===== src/rtl/weight_loader_pkg.sv =====
// weight_loader_pkg: shared types and constants for the weight loader slice.
// Holds the sequencer state encoding, the unit-select width and the default
// RAM address/data widths used by weight_loader and weight_addr_gen.
package weight_loader_pkg;

    typedef enum logic [1:0] {
        ST_IDLE  = 2'd0,
        ST_ISSUE = 2'd1,
        ST_DRAIN = 2'd2,
        ST_DONE  = 2'd3
    } wl_state_e;

    localparam int UNIT_SEL_W     = 3;
    localparam int IDX_W          = 8;
    localparam int DEFAULT_ADDR_W = 10;
    localparam int DEFAULT_DATA_W = 32;

endpackage


===== src/rtl/weight_addr_gen.sv =====
// weight_addr_gen: unit/index counters and the RAM address adder.
// The address of the current word is base + unit*WEIGHTS_PER_UNIT + idx,
// taken modulo 2^ADDR_W so that a load running past the top of RAM wraps.
module weight_addr_gen #(
    parameter int NUM_UNITS        = 4,
    parameter int WEIGHTS_PER_UNIT = 16,
    parameter int ADDR_W           = weight_loader_pkg::DEFAULT_ADDR_W
) (
    input  logic                                     CLOCK,
    input  logic                                     RESET_N,
    input  logic                                     clear,
    input  logic                                     advance,
    input  logic [ADDR_W-1:0]                        base,
    output logic [ADDR_W-1:0]                        addr,
    output logic [weight_loader_pkg::UNIT_SEL_W-1:0] unit,
    output logic                                     last
);
    import weight_loader_pkg::*;

    localparam logic [IDX_W-1:0]      IDX_LAST  = IDX_W'(WEIGHTS_PER_UNIT - 1);
    localparam logic [UNIT_SEL_W-1:0] UNIT_LAST = UNIT_SEL_W'(NUM_UNITS - 1);

    logic [IDX_W-1:0]      idx_r;
    logic [UNIT_SEL_W-1:0] unit_r;
    logic [ADDR_W-1:0]     offset_s;

    // Walk the words of one unit, then move on to the next unit.
    always_ff @(posedge CLOCK or negedge RESET_N) begin
        if (!RESET_N) begin
            idx_r  <= {IDX_W{1'b0}};
            unit_r <= {UNIT_SEL_W{1'b0}};
        end else if (clear) begin
            idx_r  <= {IDX_W{1'b0}};
            unit_r <= {UNIT_SEL_W{1'b0}};
        end else if (advance) begin
            if (idx_r == IDX_LAST) begin
                idx_r  <= {IDX_W{1'b0}};
                unit_r <= unit_r + {{(UNIT_SEL_W-1){1'b0}}, 1'b1};
            end else begin
                idx_r  <= idx_r + {{(IDX_W-1){1'b0}}, 1'b1};
                unit_r <= unit_r;
            end
        end else begin
            idx_r  <= idx_r;
            unit_r <= unit_r;
        end
    end

    // Word offset from the load base, truncated to the RAM address width.
    always_comb begin
        offset_s = ADDR_W'(unit_r) * ADDR_W'(WEIGHTS_PER_UNIT) + ADDR_W'(idx_r);
    end

    assign addr = base + offset_s;
    assign unit = unit_r;
    assign last = (unit_r == UNIT_LAST) && (idx_r == IDX_LAST);

endmodule


===== src/rtl/weight_loader.sv =====
// weight_loader: streams NUM_UNITS*WEIGHTS_PER_UNIT consecutive RAM words to
// the per-unit weight demultiplexer, tagging each with its destination unit.
// Optional feature macro: WEIGHT_LOADER_HOLD_EN adds a 'hold' input that
// stalls read issue while the sequencer is in ISSUE.
module weight_loader #(
    parameter int NUM_UNITS        = 4,
    parameter int WEIGHTS_PER_UNIT = 16,
    parameter int ADDR_W           = weight_loader_pkg::DEFAULT_ADDR_W,
    parameter int DATA_W           = weight_loader_pkg::DEFAULT_DATA_W
) (
    input  logic                                     CLOCK,
    input  logic                                     RESET_N,
    input  logic                                     start,
    input  logic [ADDR_W-1:0]                        base_addr,
    output logic                                     busy,
    output logic                                     done,
    output logic                                     ram_rd,
    output logic [ADDR_W-1:0]                        ram_addr,
    input  logic [DATA_W-1:0]                        ram_q,
    output logic [DATA_W-1:0]                        ram_out,
    output logic [weight_loader_pkg::UNIT_SEL_W-1:0] unit_sel,
`ifdef WEIGHT_LOADER_HOLD_EN
    input  logic                                     hold,
`endif
    output logic                                     write
);
    import weight_loader_pkg::*;

    wl_state_e             state_r;
    logic                  busy_r;
    logic                  done_r;
    logic [ADDR_W-1:0]     base_r;
    logic                  tag_valid_r;
    logic [UNIT_SEL_W-1:0] tag_unit_r;
    logic                  write_r;
    logic [DATA_W-1:0]     ram_out_r;
    logic [UNIT_SEL_W-1:0] unit_sel_r;

    logic                  hold_s;
    logic                  accept_s;
    logic                  issue_s;
    logic                  advance_s;
    logic                  last_s;
    logic [ADDR_W-1:0]     gen_addr_s;
    logic [UNIT_SEL_W-1:0] gen_unit_s;

`ifdef WEIGHT_LOADER_HOLD_EN
    assign hold_s = hold;
`else
    assign hold_s = 1'b0;
`endif

    // Decode accept / issue / counter-advance controls from the current state.
    always_comb begin
        accept_s  = 1'b0;
        issue_s   = 1'b0;
        advance_s = 1'b0;
        if (state_r == ST_IDLE) begin
            accept_s = start;
        end else if (state_r == ST_ISSUE) begin
            issue_s   = !hold_s;
            advance_s = !hold_s && !last_s;
        end else begin
            accept_s = 1'b0;
        end
    end

    weight_addr_gen #(
        .NUM_UNITS        (NUM_UNITS),
        .WEIGHTS_PER_UNIT (WEIGHTS_PER_UNIT),
        .ADDR_W           (ADDR_W)
    ) u_addr_gen (
        .CLOCK   (CLOCK),
        .RESET_N (RESET_N),
        .clear   (accept_s),
        .advance (advance_s),
        .base    (base_r),
        .addr    (gen_addr_s),
        .unit    (gen_unit_s),
        .last    (last_s)
    );

    // Sequencer: IDLE -> ISSUE -> DRAIN -> DONE, with registered busy/done.
    always_ff @(posedge CLOCK or negedge RESET_N) begin
        if (!RESET_N) begin
            state_r <= ST_IDLE;
            busy_r  <= 1'b0;
            done_r  <= 1'b0;
            base_r  <= {ADDR_W{1'b0}};
        end else begin
            case (state_r)
                ST_IDLE: begin
                    done_r <= 1'b0;
                    if (start) begin
                        state_r <= ST_ISSUE;
                        busy_r  <= 1'b1;
                        base_r  <= base_addr;
                    end else begin
                        busy_r  <= 1'b0;
                    end
                end
                ST_ISSUE: begin
                    if (issue_s && last_s) begin
                        state_r <= ST_DRAIN;
                    end else begin
                        state_r <= ST_ISSUE;
                    end
                end
                ST_DRAIN: begin
                    // Once the final tag has moved into the output register,
                    // the last write is on the bus and done can follow it.
                    if (!tag_valid_r) begin
                        state_r <= ST_DONE;
                        done_r  <= 1'b1;
                    end else begin
                        state_r <= ST_DRAIN;
                    end
                end
                ST_DONE: begin
                    state_r <= ST_IDLE;
                    done_r  <= 1'b0;
                    busy_r  <= 1'b0;
                end
                default: begin
                    state_r <= ST_IDLE;
                    busy_r  <= 1'b0;
                    done_r  <= 1'b0;
                end
            endcase
        end
    end

    // Tag pipeline: the tag follows each read so it lines up with ram_q,
    // then the word and its unit are registered onto the output.
    always_ff @(posedge CLOCK or negedge RESET_N) begin
        if (!RESET_N) begin
            tag_valid_r <= 1'b0;
            tag_unit_r  <= {UNIT_SEL_W{1'b0}};
            write_r     <= 1'b0;
            ram_out_r   <= {DATA_W{1'b0}};
            unit_sel_r  <= {UNIT_SEL_W{1'b0}};
        end else begin
            tag_valid_r <= issue_s;
            tag_unit_r  <= gen_unit_s;
            write_r     <= tag_valid_r;
            if (tag_valid_r) begin
                ram_out_r  <= ram_q;
                unit_sel_r <= tag_unit_r;
            end else begin
                ram_out_r  <= ram_out_r;
                unit_sel_r <= unit_sel_r;
            end
        end
    end

    assign busy     = busy_r;
    assign done     = done_r;
    assign ram_rd   = issue_s;
    assign ram_addr = gen_addr_s;
    assign ram_out  = ram_out_r;
    assign unit_sel = unit_sel_r;
    assign write    = write_r;

endmodule


===== config.mk =====
export PLATFORM = ihp-sg13g2
export DESIGN_NAME = weight_loader
export DESIGN_NICKNAME = d
export VERILOG_FILES = /design/src/rtl/weight_loader_pkg.sv /design/src/rtl/weight_addr_gen.sv /design/src/rtl/weight_loader.sv
export SDC_FILE = /design/constraint.sdc
export NUM_CORES = 1
export LEC_CHECK = 0
export ABC_CLOCK_PERIOD_IN_PS = 1800
export BUFFER_PORTS_ARGS = -buffer_cell sg13g2_buf_2
export CORE_MARGIN = 35
export CORE_UTILIZATION = 50
export DETAILED_ROUTE_END_ITERATION = 6
export PLACE_DENSITY_LB_ADDON = 0.05
export SYNTH_ARGS = -nofsm -noshare
export SYNTH_HDL_FRONTEND = slang
export SYNTH_SLANG_ARGS = --single-unit

===== constraint.sdc =====
create_clock -name CLOCK -period 1.8 [get_ports CLOCK]
set_clock_uncertainty 0.15 [all_clocks]
set_input_delay 0.09 -clock CLOCK [delete_from_list [all_inputs] [get_ports CLOCK]]
set_output_delay 0.09 -clock CLOCK [all_outputs]
set_load 0.02 [all_outputs]

==> impl_metrics.csv, run 1 <==
group,metric,value,unit
route,drt-vias-per-instance,5.32,
synth,synth_top_area_share,0.579,
critical_path,worstPathMaxFanout,5,
hold_path,hold_path_startpoint,"u_addr_gen.unit[0]",
timing,fmax,0.518,GHz
synth,syn_inst,262,
clock_network,clk_latency,330,ps
timing,hold_ws,105,ps
hold_path,hold_path_class,"flip-flop to flip-flop",
route,remaining_drc_errors,0,
synth,synthXorXnorAreaFrac,0.0792,
synth,synthSimpleGateAreaFrac,0.110,
critical_path,critPathTopFamily,"buffers and inverters",
global_route,grt_pass1_vias,2618,
global_route,grt_max_degree,17,
place,hpwl,9190,µm
global_route,overflow,0,
critical_path,critical_path.slowest_cell,"dfrbpq_2",
synth,yosysSeqAreaShare,0.579,
critical_path,r2r-start,"u_addr_gen.idx_r[5]",
die,core_region_area,10700,µm²
route,vias,2501,
run_status,outcome,"finished, violations left",
die,rows,27,
timing,setup_slack,-129,ps
critical_path,path_class,"flip-flop to output pin",
route,postRouteAntennaNets,0,
critical_path,worstPathArrival,1690,ps
place,gp_congestion,0.511,
timing,worst_slew_pin_slew,276,ps
clock_network,ctsHtreeMaxLevel,4,
hold_path,holdPathStages,0,
final_layout,drive_above_1_share,0.291,
synth,synth-compound-area-share,0.0653,
synth,synth_area,5500,µm²
critical_path,r2r_cells,9,
synth,syn_area_per_cell,21.0,µm²
power_and_ir_drop,comb_power_share,0.383,
critical_path,required,1560,ps
die,die_y,175,µm
synth,synthDistinctLibCells,28,
critical_path,reg2reg_slack,200,ps
final_layout,antenna_cells,0,
route,firstDrtPassIters,4,
timing,fin_crit_sh,1.07,
place,port_buffers,93,
die,ios,94,
clock_network,clockBufferDepth,2,
synth,ys.flop_type,"dfrbpq_1",
power_and_ir_drop,internal-power,4.22,mW
route,wl,12900,µm
global_route,globalRouteTotalUtil,0.0571,
synth,muxShareOfSynthArea,0.145,
power_and_ir_drop,ir_worst_vdd,0.0147,V
synth,netlist_top_cells_count,"dfrbpq_1 (65), mux2_1 (44), xnor2_1 (22), nor2_1 (19), a21oi_1 (16)",
critical_path,max_stage_delay,180,ps
hold_path,hold_path_end,"tag_unit_r[0]",
timing,relSlewSlack,0.890,
power_and_ir_drop,clkPwrFrac,0.184,
critical_path,cp-end-kind,"output pin",
global_route,grt_pass1_wl,19000,µm
synth,synth_comb_area_leader,"multiplexers",
timing,setup_viol,4,
timing,drv_slew,0,
clock_network,cts.sinks,65,
critical_path,path_common_cell,"buf_2",
route,wl_per_cell,27.4,µm
critical_path,cp-start-kind,"flip-flop",
timing,tns,-356,ps
power_and_ir_drop,p_sw_frac,0.303,
synth,ys_seq_elements,65,
route,drtIter0Drc,119,
place,numPlacedInstances,378,
timing,hold_viol_final,0,
synth,synth_warnings,1,
synth,ys_top_cells_by_area,"dfrbpq_1 (58%), mux2_1 (15%), xnor2_1 (5.8%)",
critical_path,crit_buf_inv,4,
job,maxCapViolCount,0,
critical_path,path_cells,"xnor2_1, buf_2, buf_1, nand2_1, nand4_1, a21oi_2, a221oi_1, buf_2, a22oi_1, o21ai_1, xnor2_1, buf_2",
die,start_util,0.515,
clock_network,clk_pin_slew,30,ps
synth,synth_top_cell_by_area,"dfrbpq_1",
clock_network,cts_tree,"done",
die,die_width,175,µm
power_and_ir_drop,p_seq_frac,0.433,
power_and_ir_drop,powerDensity,768,nW/µm²
power_and_ir_drop,power_leakage,245,nW
critical_path,worstReg2RegEnd,"u_addr_gen.idx_r[1]",
run_status,violations,"max-fanout violations, negative setup slack",
die,die-area,30600,µm²
synth,synth_nets,307,
timing,fin_crit,1930,ps
final_layout,stdcell_count,470,
timing,drv_fanout,1,
clock_network,numCtsBuffers,17,
final_layout,final_core_util,0.738,
die,taps,0,
clock_network,root_buffer,"buf_4",
power_and_ir_drop,power.switching,1.83,mW
synth,synth.most_common_cell,"dfrbpq_1",
final_layout,areaGrowthSynthToFinish,43.3,%
global_route,antenna_found_initial,0,
final_layout,fin_nets,502,
final_layout,num-fill-cells,450,
timing,rsz0062_at_grt,"yes",
[worst max path at each step]
stage                        startpoint     endpoint  slack [ps]  cells after the start
global placement    u_addr_gen.idx_r[5]  ram_addr[9]         130                     10
finish               u_addr_gen.unit[1]  ram_addr[8]        -130                     12
floorplan           u_addr_gen.idx_r[5]  ram_addr[9]         130                      8
detailed placement  u_addr_gen.idx_r[5]  ram_addr[9]          60                     10
global route         u_addr_gen.unit[1]  ram_addr[9]        -240                     11
CTS                 u_addr_gen.idx_r[5]  ram_addr[8]        -130                     11
[worst reg2reg max path, delay by kind of cell (launching register included)]
family	cells	stage delay, ps
flip-flops	1	180
AND/OR/NAND/NOR	6	860
buffers and inverters	2	180
XOR/XNOR	1	110
[flip-flops by register name, indices dropped and copies added (netlist names)]
register	count
done	1
unit_sel	3
write	1
state_r	2
tag_valid_r	1
u_addr_gen.unit	3
u_addr_gen.idx_r	8
busy	1
tag_unit_r	3
base_r	10
ram_out	32
[metal layers]
metal | up-vias | global-route usage | wire length [µm]
Metal5 | - | 0 | 0
Metal4 | 0 | 0 | 234
Metal3 | 33 | 0.0881 | 5490
Metal2 | 1109 | 0.146 | 7140
Metal1 | 1359 | - | -
[power groups by stage]
stage               clock (mW)  combinational [mW]  sequential, mW
floorplan                    0                1.30            2.64
global placement             0                2.05            2.61
detailed placement           0                2.07            2.62
CTS                       1.14                2.26            2.61
global route              1.20                2.55            2.66
finish                    1.11                2.32            2.62
[kinds of logic (layout without fill, tap and decap cells)]
kind of cell / after synthesis / after routing
and+or+nand+nor: 69 / 69
DFF: 65 / 65
muxes: 44 / 44
AOI/OAI and AO/OA: 36 / 36
xor gates and xnor gates: 30 / 30
buffers and inverters: 18 / 226
[stage by stage]
stage / power [mW] / instance area [µm²] / worst slack [ps]
6_report: 6.05 / 7880 / -129
5_1_grt: 6.41 / 7880 / -238
4_1_cts: 6.01 / 7790 / -131
3_5_place_dp: 4.68 / 6510 / 57.6
3_3_place_gp: 4.65 / 6510 / 125
2_1_floorplan: 3.93 / 5500 / 134
[cells in the final DEF, fill, tap and decap left out, drive strengths merged]
| cell | netlist | routed |
|---|---|---|
| dfrbpq | 65 | 65 |
| nor2b | 1 | 1 |
| and3 | 2 | 2 |
| a21oi | 17 | 17 |
| and2 | 7 | 7 |
| a21o | 4 | 4 |
| a22oi | 4 | 4 |
| nor3 | 2 | 2 |
| mux2 | 44 | 44 |
| nand3 | 7 | 7 |
| nand2 | 14 | 14 |
| or2 | 2 | 2 |
| o21ai | 10 | 10 |
| buf | 9 | 158 |
| xnor2 | 22 | 22 |
| nand4 | 3 | 3 |
| nand3b | 2 | 2 |
| nand2b | 6 | 6 |
| or4 | 1 | 1 |
| xor2 | 8 | 8 |
| inv | 9 | 24 |
| dlygate4sd3 | 0 | 44 |
| nor4 | 2 | 2 |
| a221oi | 1 | 1 |
| nor2 | 20 | 20 |
[repair_timing]
action,in CTS,in global routing
hold buffers,44,0
setup endpoints to repair,3,6
pin swaps,4,13
endpoints found under the hold margin,51,0
setup buffers,10,7
gates resized for setup,5,16
[area by class of cell]
| type | count | area, µm² | area share |
|---|---|---|---|
| timing repair buffer | 185 | 1920 | 0.244 |
| sequential | 65 | 3200 | 0.407 |
| clock buffer | 17 | 392 | 0.0497 |
| inverter | 9 | 49.0 | 0.00622 |
| clock inverter | 15 | 81.6 | 0.0104 |
| multi-input combinational | 179 | 2230 | 0.283 |
No activity file was read; power rests on OpenSTA's default activity.
==> inputs of run 2 (changes only) <==
--- a/config.mk
+++ b/config.mk
@@ -7,8 +7,7 @@
 export LEC_CHECK = 0
 export ABC_CLOCK_PERIOD_IN_PS = 1800
 export BUFFER_PORTS_ARGS = -buffer_cell sg13g2_buf_2
-export CORE_MARGIN = 35
-export CORE_UTILIZATION = 50
+export CORE_UTILIZATION = 52
 export DETAILED_ROUTE_END_ITERATION = 6
 export PLACE_DENSITY_LB_ADDON = 0.05
 export SYNTH_ARGS = -nofsm -noshare
==> run 2 against run 1 <==
The flow still finishes with violations (max-fanout violations, negative setup slack). Sequential share of layout area up 0.44 points. Via count up 4.5%. Critical path depth down 2. Design area down 1.1%. Critical endpoint unchanged. Total power down 1.6%. Cell count down 2.6%. Non-clock buffer count down 12. Sequential cell count unchanged. Clock-buffer cell count unchanged. Core utilization up 3.8 points.
==> impl_metrics.csv, run 2 (synthesis results as in run 1) <==
group,metric,value,unit
place,numPlacedInstances,373,
critical_path,critPathTopFamily,"compound AO/OA/AOI/OAI gates",
hold_path,hold_path_class,"flip-flop to flip-flop",
critical_path,worstPathArrival,1740,ps
place,hpwl,7660,µm
clock_network,ctsHtreeMaxLevel,4,
final_layout,largest_register_ffs,32,
timing,drv_fanout,1,
clock_network,root_buffer,"buf_4",
final_layout,stdcell_count,458,
final_layout,layout_commonest_cell,"buf_2",
run_status,violations,"max-fanout violations, negative setup slack",
timing,fin_crit,1980,ps
clock_network,cts_tree,"done",
hold_path,hold_path_end,"tag_unit_r[2]",
die,ios,94,
global_route,grt_max_degree,17,
power_and_ir_drop,power_leakage,210,nW
critical_path,cp-end-kind,"output pin",
die,taps,0,
critical_path,path_class,"flip-flop to output pin",
route,drtIter0Drc,181,
hold_path,holdPathStages,0,
critical_path,critical_path.slowest_cell,"dfrbpq_2",
timing,fin_crit_sh,1.10,
critical_path,reg2reg_slack,180,ps
timing,rsz0062_at_grt,"yes",
clock_network,cts.sinks,65,
run_status,outcome,"finished, violations left",
global_route,grt_pass1_wl,18400,µm
global_route,antenna_found_initial,0,
final_layout,drive_above_1_share,0.288,
power_and_ir_drop,powerDensity,764,nW/µm²
clock_network,clk_pin_slew,30,ps
clock_network,clk_latency,320,ps
final_layout,final_cell_mix,"buf_2 (97), dfrbpq_1 (55), mux2_1 (44), dlygate4sd3_1 (44), buf_1 (31)",
global_route,globalRouteTotalUtil,0.0867,
critical_path,path_cells,"xnor2_1, buf_2, o21ai_1, nand4_1, a21oi_2, a221oi_1, buf_1, o21ai_1, xnor2_1, buf_2",
critical_path,required,1560,ps
clock_network,numCtsBuffers,17,
global_route,overflow,0,
critical_path,worstReg2RegEnd,"u_addr_gen.idx_r[1]",
die,die_y,138,µm
job,maxCapViolCount,0,
final_layout,antenna_cells,0,
final_layout,fin_nets,490,
die,rows,26,
power_and_ir_drop,finalPower,5.95,mW
final_layout,areaGrowthSynthToFinish,41.7,%
clock_network,clockBufferDepth,2,
critical_path,worstPathMaxFanout,5,
route,wl_per_cell,25.9,µm
timing,hold_ws,140,ps
critical_path,cp-start-kind,"flip-flop",
timing,drv_slew,0,
timing,setup_viol,3,
critical_path,max_stage_delay,190,ps
timing,setup_slack,-185,ps
route,postRouteAntennaNets,0,
die,start_util,0.547,
timing,tns,-430,ps
critical_path,r2r-start,"u_addr_gen.idx_r[4]",
timing,fmax,0.504,GHz
place,gp_congestion,0.531,
timing,relSlewSlack,0.868,
hold_path,hold_path_startpoint,"u_addr_gen.unit[2]",
final_layout,num-fill-cells,407,
die,die-area,19000,µm²
route,remaining_drc_errors,0,
timing,hold_viol_final,0,
die,core_region_area,10000,µm²
route,drt-vias-per-instance,5.71,
route,wl,11800,µm
power_and_ir_drop,ir_worst_vdd,0.0103,V
critical_path,crit_buf_inv,3,
global_route,grt_pass1_vias,2711,
place,port_buffers,93,
route,firstDrtPassIters,4,
critical_path,r2r_cells,8,
timing,worst_slew_pin_slew,332,ps
route,vias,2613,
die,die_width,138,µm
run 2: layout make-up:
type	count	area, µm²	share of cell area
flip-flops and latches	65	3200	0.411
multi-input cells	179	2220	0.285
repair buffers	173	1850	0.237
clock buffers	17	392	0.0503
clock inverters	15	81.6	0.0105
inverters	9	49.0	0.00629
run 2: worst register-to-register path, stage by stage, from the launching register on:
cell and delay (ps):
dfrbpq_2 220, buf_1 130, nor4_1 280, and3_1 200, nand4_1 140, and2_1 160
nand2_1 70, xor2_1 110, nor2_1 40
run 2: how the worst max path moves through the flow:
stage / end / startpoint / cells past startpoint
2_1_floorplan: ram_addr[9] / u_addr_gen.idx_r[5] / 8
3_3_place_gp: ram_addr[9] / u_addr_gen.idx_r[5] / 10
3_5_place_dp: ram_addr[9] / u_addr_gen.idx_r[5] / 10
4_1_cts: ram_addr[9] / u_addr_gen.idx_r[5] / 10
5_1_grt: ram_addr[8] / u_addr_gen.unit[1] / 10
6_report: ram_addr[8] / u_addr_gen.unit[1] / 10
run 2: per-layer routing:
metal	track usage	wire length, µm	share of wire	vias up
Metal1	-	-	-	1343
Metal2	0.235	6550	0.55	1201
Metal3	0.124	4870	0.41	69
Metal4	0.00195	424	0.036	0
Metal5	0	0	0	-
run 2: metrics by stage:
step	setup slack, ps	cell area [µm²]	util
after global routing	-303	7790	0.775
final	-185	7790	0.775
after global placement	63.1	6470	0.644
after floorplan	134	5500	-
after detailed placement	-8.04	6470	0.644
after CTS	-190	7720	0.769
run 2: what timing repair did:
item,in CTS,in global routing
pin swaps,8,11
hold buffers,44,0
setup endpoints to repair,3,4
setup buffers,5,4
endpoints found under the hold margin,47,0
gates resized for setup,6,11
run 2: report_power, final:
group | internal, mW | total [mW] | switching [mW]
registers | 2.41 | 2.63 | 0.225
logic | 1.06 | 2.20 | 1.15
clock network | 0.693 | 1.12 | 0.423
total | 4.16 | 5.95 | 1.79
==> inputs of run 3 (changes only) <==
--- a/config.mk
+++ b/config.mk
@@ -9,7 +9,7 @@
 export BUFFER_PORTS_ARGS = -buffer_cell sg13g2_buf_2
 export CORE_UTILIZATION = 52
 export DETAILED_ROUTE_END_ITERATION = 6
-export PLACE_DENSITY_LB_ADDON = 0.05
+export PLACE_DENSITY = 0.85
 export SYNTH_ARGS = -nofsm -noshare
 export SYNTH_HDL_FRONTEND = slang
 export SYNTH_SLANG_ARGS = --single-unit
==> run 3 against run 2 <==
The flow still finishes with violations (max-fanout violations, negative setup slack). Sequential share of layout area is essentially flat. Clock power barely moved. Hold slack got worse by 4.3 ps. Die area unchanged. Sequential cell count did not move. Setup slack worse by 3.3 ps. Cell count up 0.66%. Non-clock buffer count increased by 3. Via count shrank 1.7%. First-iteration DRC count is 8.3% higher. Fmax is 0.17% lower. Core utilization rose by 0.054 points.
==> impl_metrics.csv, run 3 (synthesis results as in run 1) <==
group,metric,value,unit
die,die-area,19000,µm²
final_layout,largest_register_ffs,32,
timing,setup_viol,3,
route,wl_metal2,6700,µm
power_and_ir_drop,p_seq_frac,0.440,
power_and_ir_drop,powerDensity,766,nW/µm²
power_and_ir_drop,power.switching,1.81,mW
final_layout,layout_commonest_cell,"buf_2",
route,dr_wl_metal3,5250,µm
route,firstDrtPassIters,4,
global_route,gr-usage-metal2,0.235,
critical_path,path_common_cell,"buf_2",
final_layout,final_core_util,0.776,
job,maxCapViolCount,0,
critical_path,path_class,"flip-flop to output pin",
global_route,grtUsagemetal4,0,
final_layout,fin_nets,493,
run_status,outcome,"finished, violations left",
route,remaining_drc_errors,0,
route,drt-vias-per-instance,5.57,
place,port_buffers,93,
power_and_ir_drop,comb_power_share,0.371,
critical_path,r2r-start,"u_addr_gen.idx_r[5]",
final_layout,final_cell_area,7800,µm²
timing,fmax,0.503,GHz
critical_path,worstReg2RegEnd,"u_addr_gen.idx_r[1]",
timing,setup_slack,-188,ps
clock_network,clockBufferDepth,2,
timing,drv_slew,0,
hold_path,holdPathStages,0,
critical_path,cp-start-kind,"flip-flop",
place,hpwl,7810,µm
route,drtIter0Drc,196,
hold_path,hold_path_class,"flip-flop to flip-flop",
power_and_ir_drop,p_sw_frac,0.303,
die,core_region_area,10000,µm²
timing,drv_fanout,1,
critical_path,r2r_cells,8,
global_route,grt_pass1_wl,18600,µm
route,wl_metal4,270,µm
timing,rsz0062_at_grt,"yes",
die,taps,0,
timing,fin_crit_sh,1.10,
critical_path,worstPathArrival,1750,ps
die,rows,26,
clock_network,cts_tree,"done",
final_layout,areaGrowthSynthToFinish,41.8,%
place,gp_congestion,0.548,
critical_path,path_cells,"xnor2_1, buf_2, o21ai_1, nand4_1, a21oi_2, a221oi_1, buf_2, a22oi_1, o21ai_1, xnor2_1, buf_2",
critical_path,cp-end-kind,"output pin",
hold_path,hold_path_end,"tag_unit_r[2]",
timing,relSlewSlack,0.867,
global_route,busiest_layer,"Metal2",
place,placed_area,6470,µm²
global_route,globalRouteTotalUtil,0.0882,
clock_network,cts.sinks,65,
power_and_ir_drop,power_leakage,215,nW
global_route,overflow,0,
power_and_ir_drop,clkPwrFrac,0.188,
route,postRouteAntennaNets,0,
critical_path,required,1560,ps
die,start_util,0.547,
global_route,antenna_found_initial,0,
die,ios,94,
route,wl_per_cell,26.5,µm
route,vias,2568,
global_route,grt_max_degree,17,
die,die_width,138,µm
clock_network,ctsHtreeMaxLevel,4,
global_route,grt_pass1_vias,2626,
global_route,use_metal3,0.131,
critical_path,reg2reg_slack,220,ps
route,wl,12200,µm
clock_network,numCtsBuffers,17,
timing,hold_viol_final,0,
final_layout,final_cell_mix,"buf_2 (99), dfrbpq_1 (53), mux2_1 (44), dlygate4sd3_1 (44), buf_1 (33)",
power_and_ir_drop,ir_worst_vdd,0.0168,V
die,die_y,138,µm
power_and_ir_drop,internal-power,4.16,mW
critical_path,critical_path.slowest_cell,"dfrbpq_2",
clock_network,clk_latency,330,ps
critical_path,worstPathMaxFanout,5,
timing,tns,-415,ps
final_layout,drive_above_1_share,0.289,
final_layout,num-fill-cells,380,
hold_path,hold_path_startpoint,"u_addr_gen.unit[2]",
timing,fin_crit,1990,ps
final_layout,antenna_cells,0,
timing,worst_slew_pin_slew,333,ps
clock_network,clk_pin_slew,30,ps
critical_path,max_stage_delay,190,ps
run_status,violations,"max-fanout violations, negative setup slack",
clock_network,root_buffer,"buf_4",
-- run 3: cell types whose count changed in the layout (fill, tap and decap cells not counted), sizes merged --
cell and delta:
buf +3
-- run 3: final cells by class --
class / count / area, µm² / area share
inverters: 9 / 49.0 / 0.00628
multi-input cells: 179 / 2210 / 0.284
clock buffers: 17 / 392 / 0.0503
clock inverters: 15 / 81.6 / 0.0105
repair buffers: 176 / 1860 / 0.238
flip-flops and latches: 65 / 3210 / 0.411
-- run 3: what timing repair did --
item,CTS,global route
hold endpoints to repair,49,0
setup buffers,3,10
endpoints found under the setup margin,4,4
pin swaps,3,9
gates resized for setup,4,13
hold buffers,44,0
-- run 3: power by group through the flow --
stage,logic [mW],clock network (mW),registers [mW]
after floorplan,1.30,0,2.64
after global placement,1.97,0,2.61
after detailed placement,2.02,0,2.62
after CTS,2.14,1.13,2.61
after global routing,2.42,1.20,2.67
final,2.22,1.12,2.63
-- run 3: worst max path at each step --
stage | startpoint | endpoint | slack [ps] | cells past startpoint
after floorplan | u_addr_gen.idx_r[5] | ram_addr[9] | 130 | 8
after global placement | u_addr_gen.idx_r[4] | ram_addr[9] | 80 | 9
after detailed placement | u_addr_gen.idx_r[4] | ram_addr[9] | 3 | 9
after CTS | u_addr_gen.idx_r[5] | ram_addr[9] | -200 | 11
after global routing | u_addr_gen.unit[1] | ram_addr[8] | -350 | 11
final | u_addr_gen.unit[1] | ram_addr[8] | -190 | 11
-- run 3: stage by stage --
step / cells / hold WS [ps] / total power, mW / worst slack [ps]
5_1_grt: 461 / 137 / 6.28 / -353
6_report: 461 / 135 / 5.97 / -188
2_1_floorplan: 262 / 35.6 / 3.93 / 134
3_5_place_dp: 372 / 106 / 4.64 / 3.46
4_1_cts: 451 / 137 / 5.88 / -197
3_3_place_gp: 372 / 103 / 4.58 / 78.9
-- run 3: critical path, delay by kind of cell (launching register included) --
kind,cells,cell delay (ps)
AOI/OAI and AO/OA,5,450
xor gates and xnor gates,2,260
buffers and inverters,3,340
DFF,1,190
and+or+nand+nor,1,180
-- run 3: routing by layer --
layer,up-vias,part of all wire
Metal5,-,0
Metal3,51,0.43
Metal2,1182,0.55
Metal1,1335,-
Metal4,0,0.022
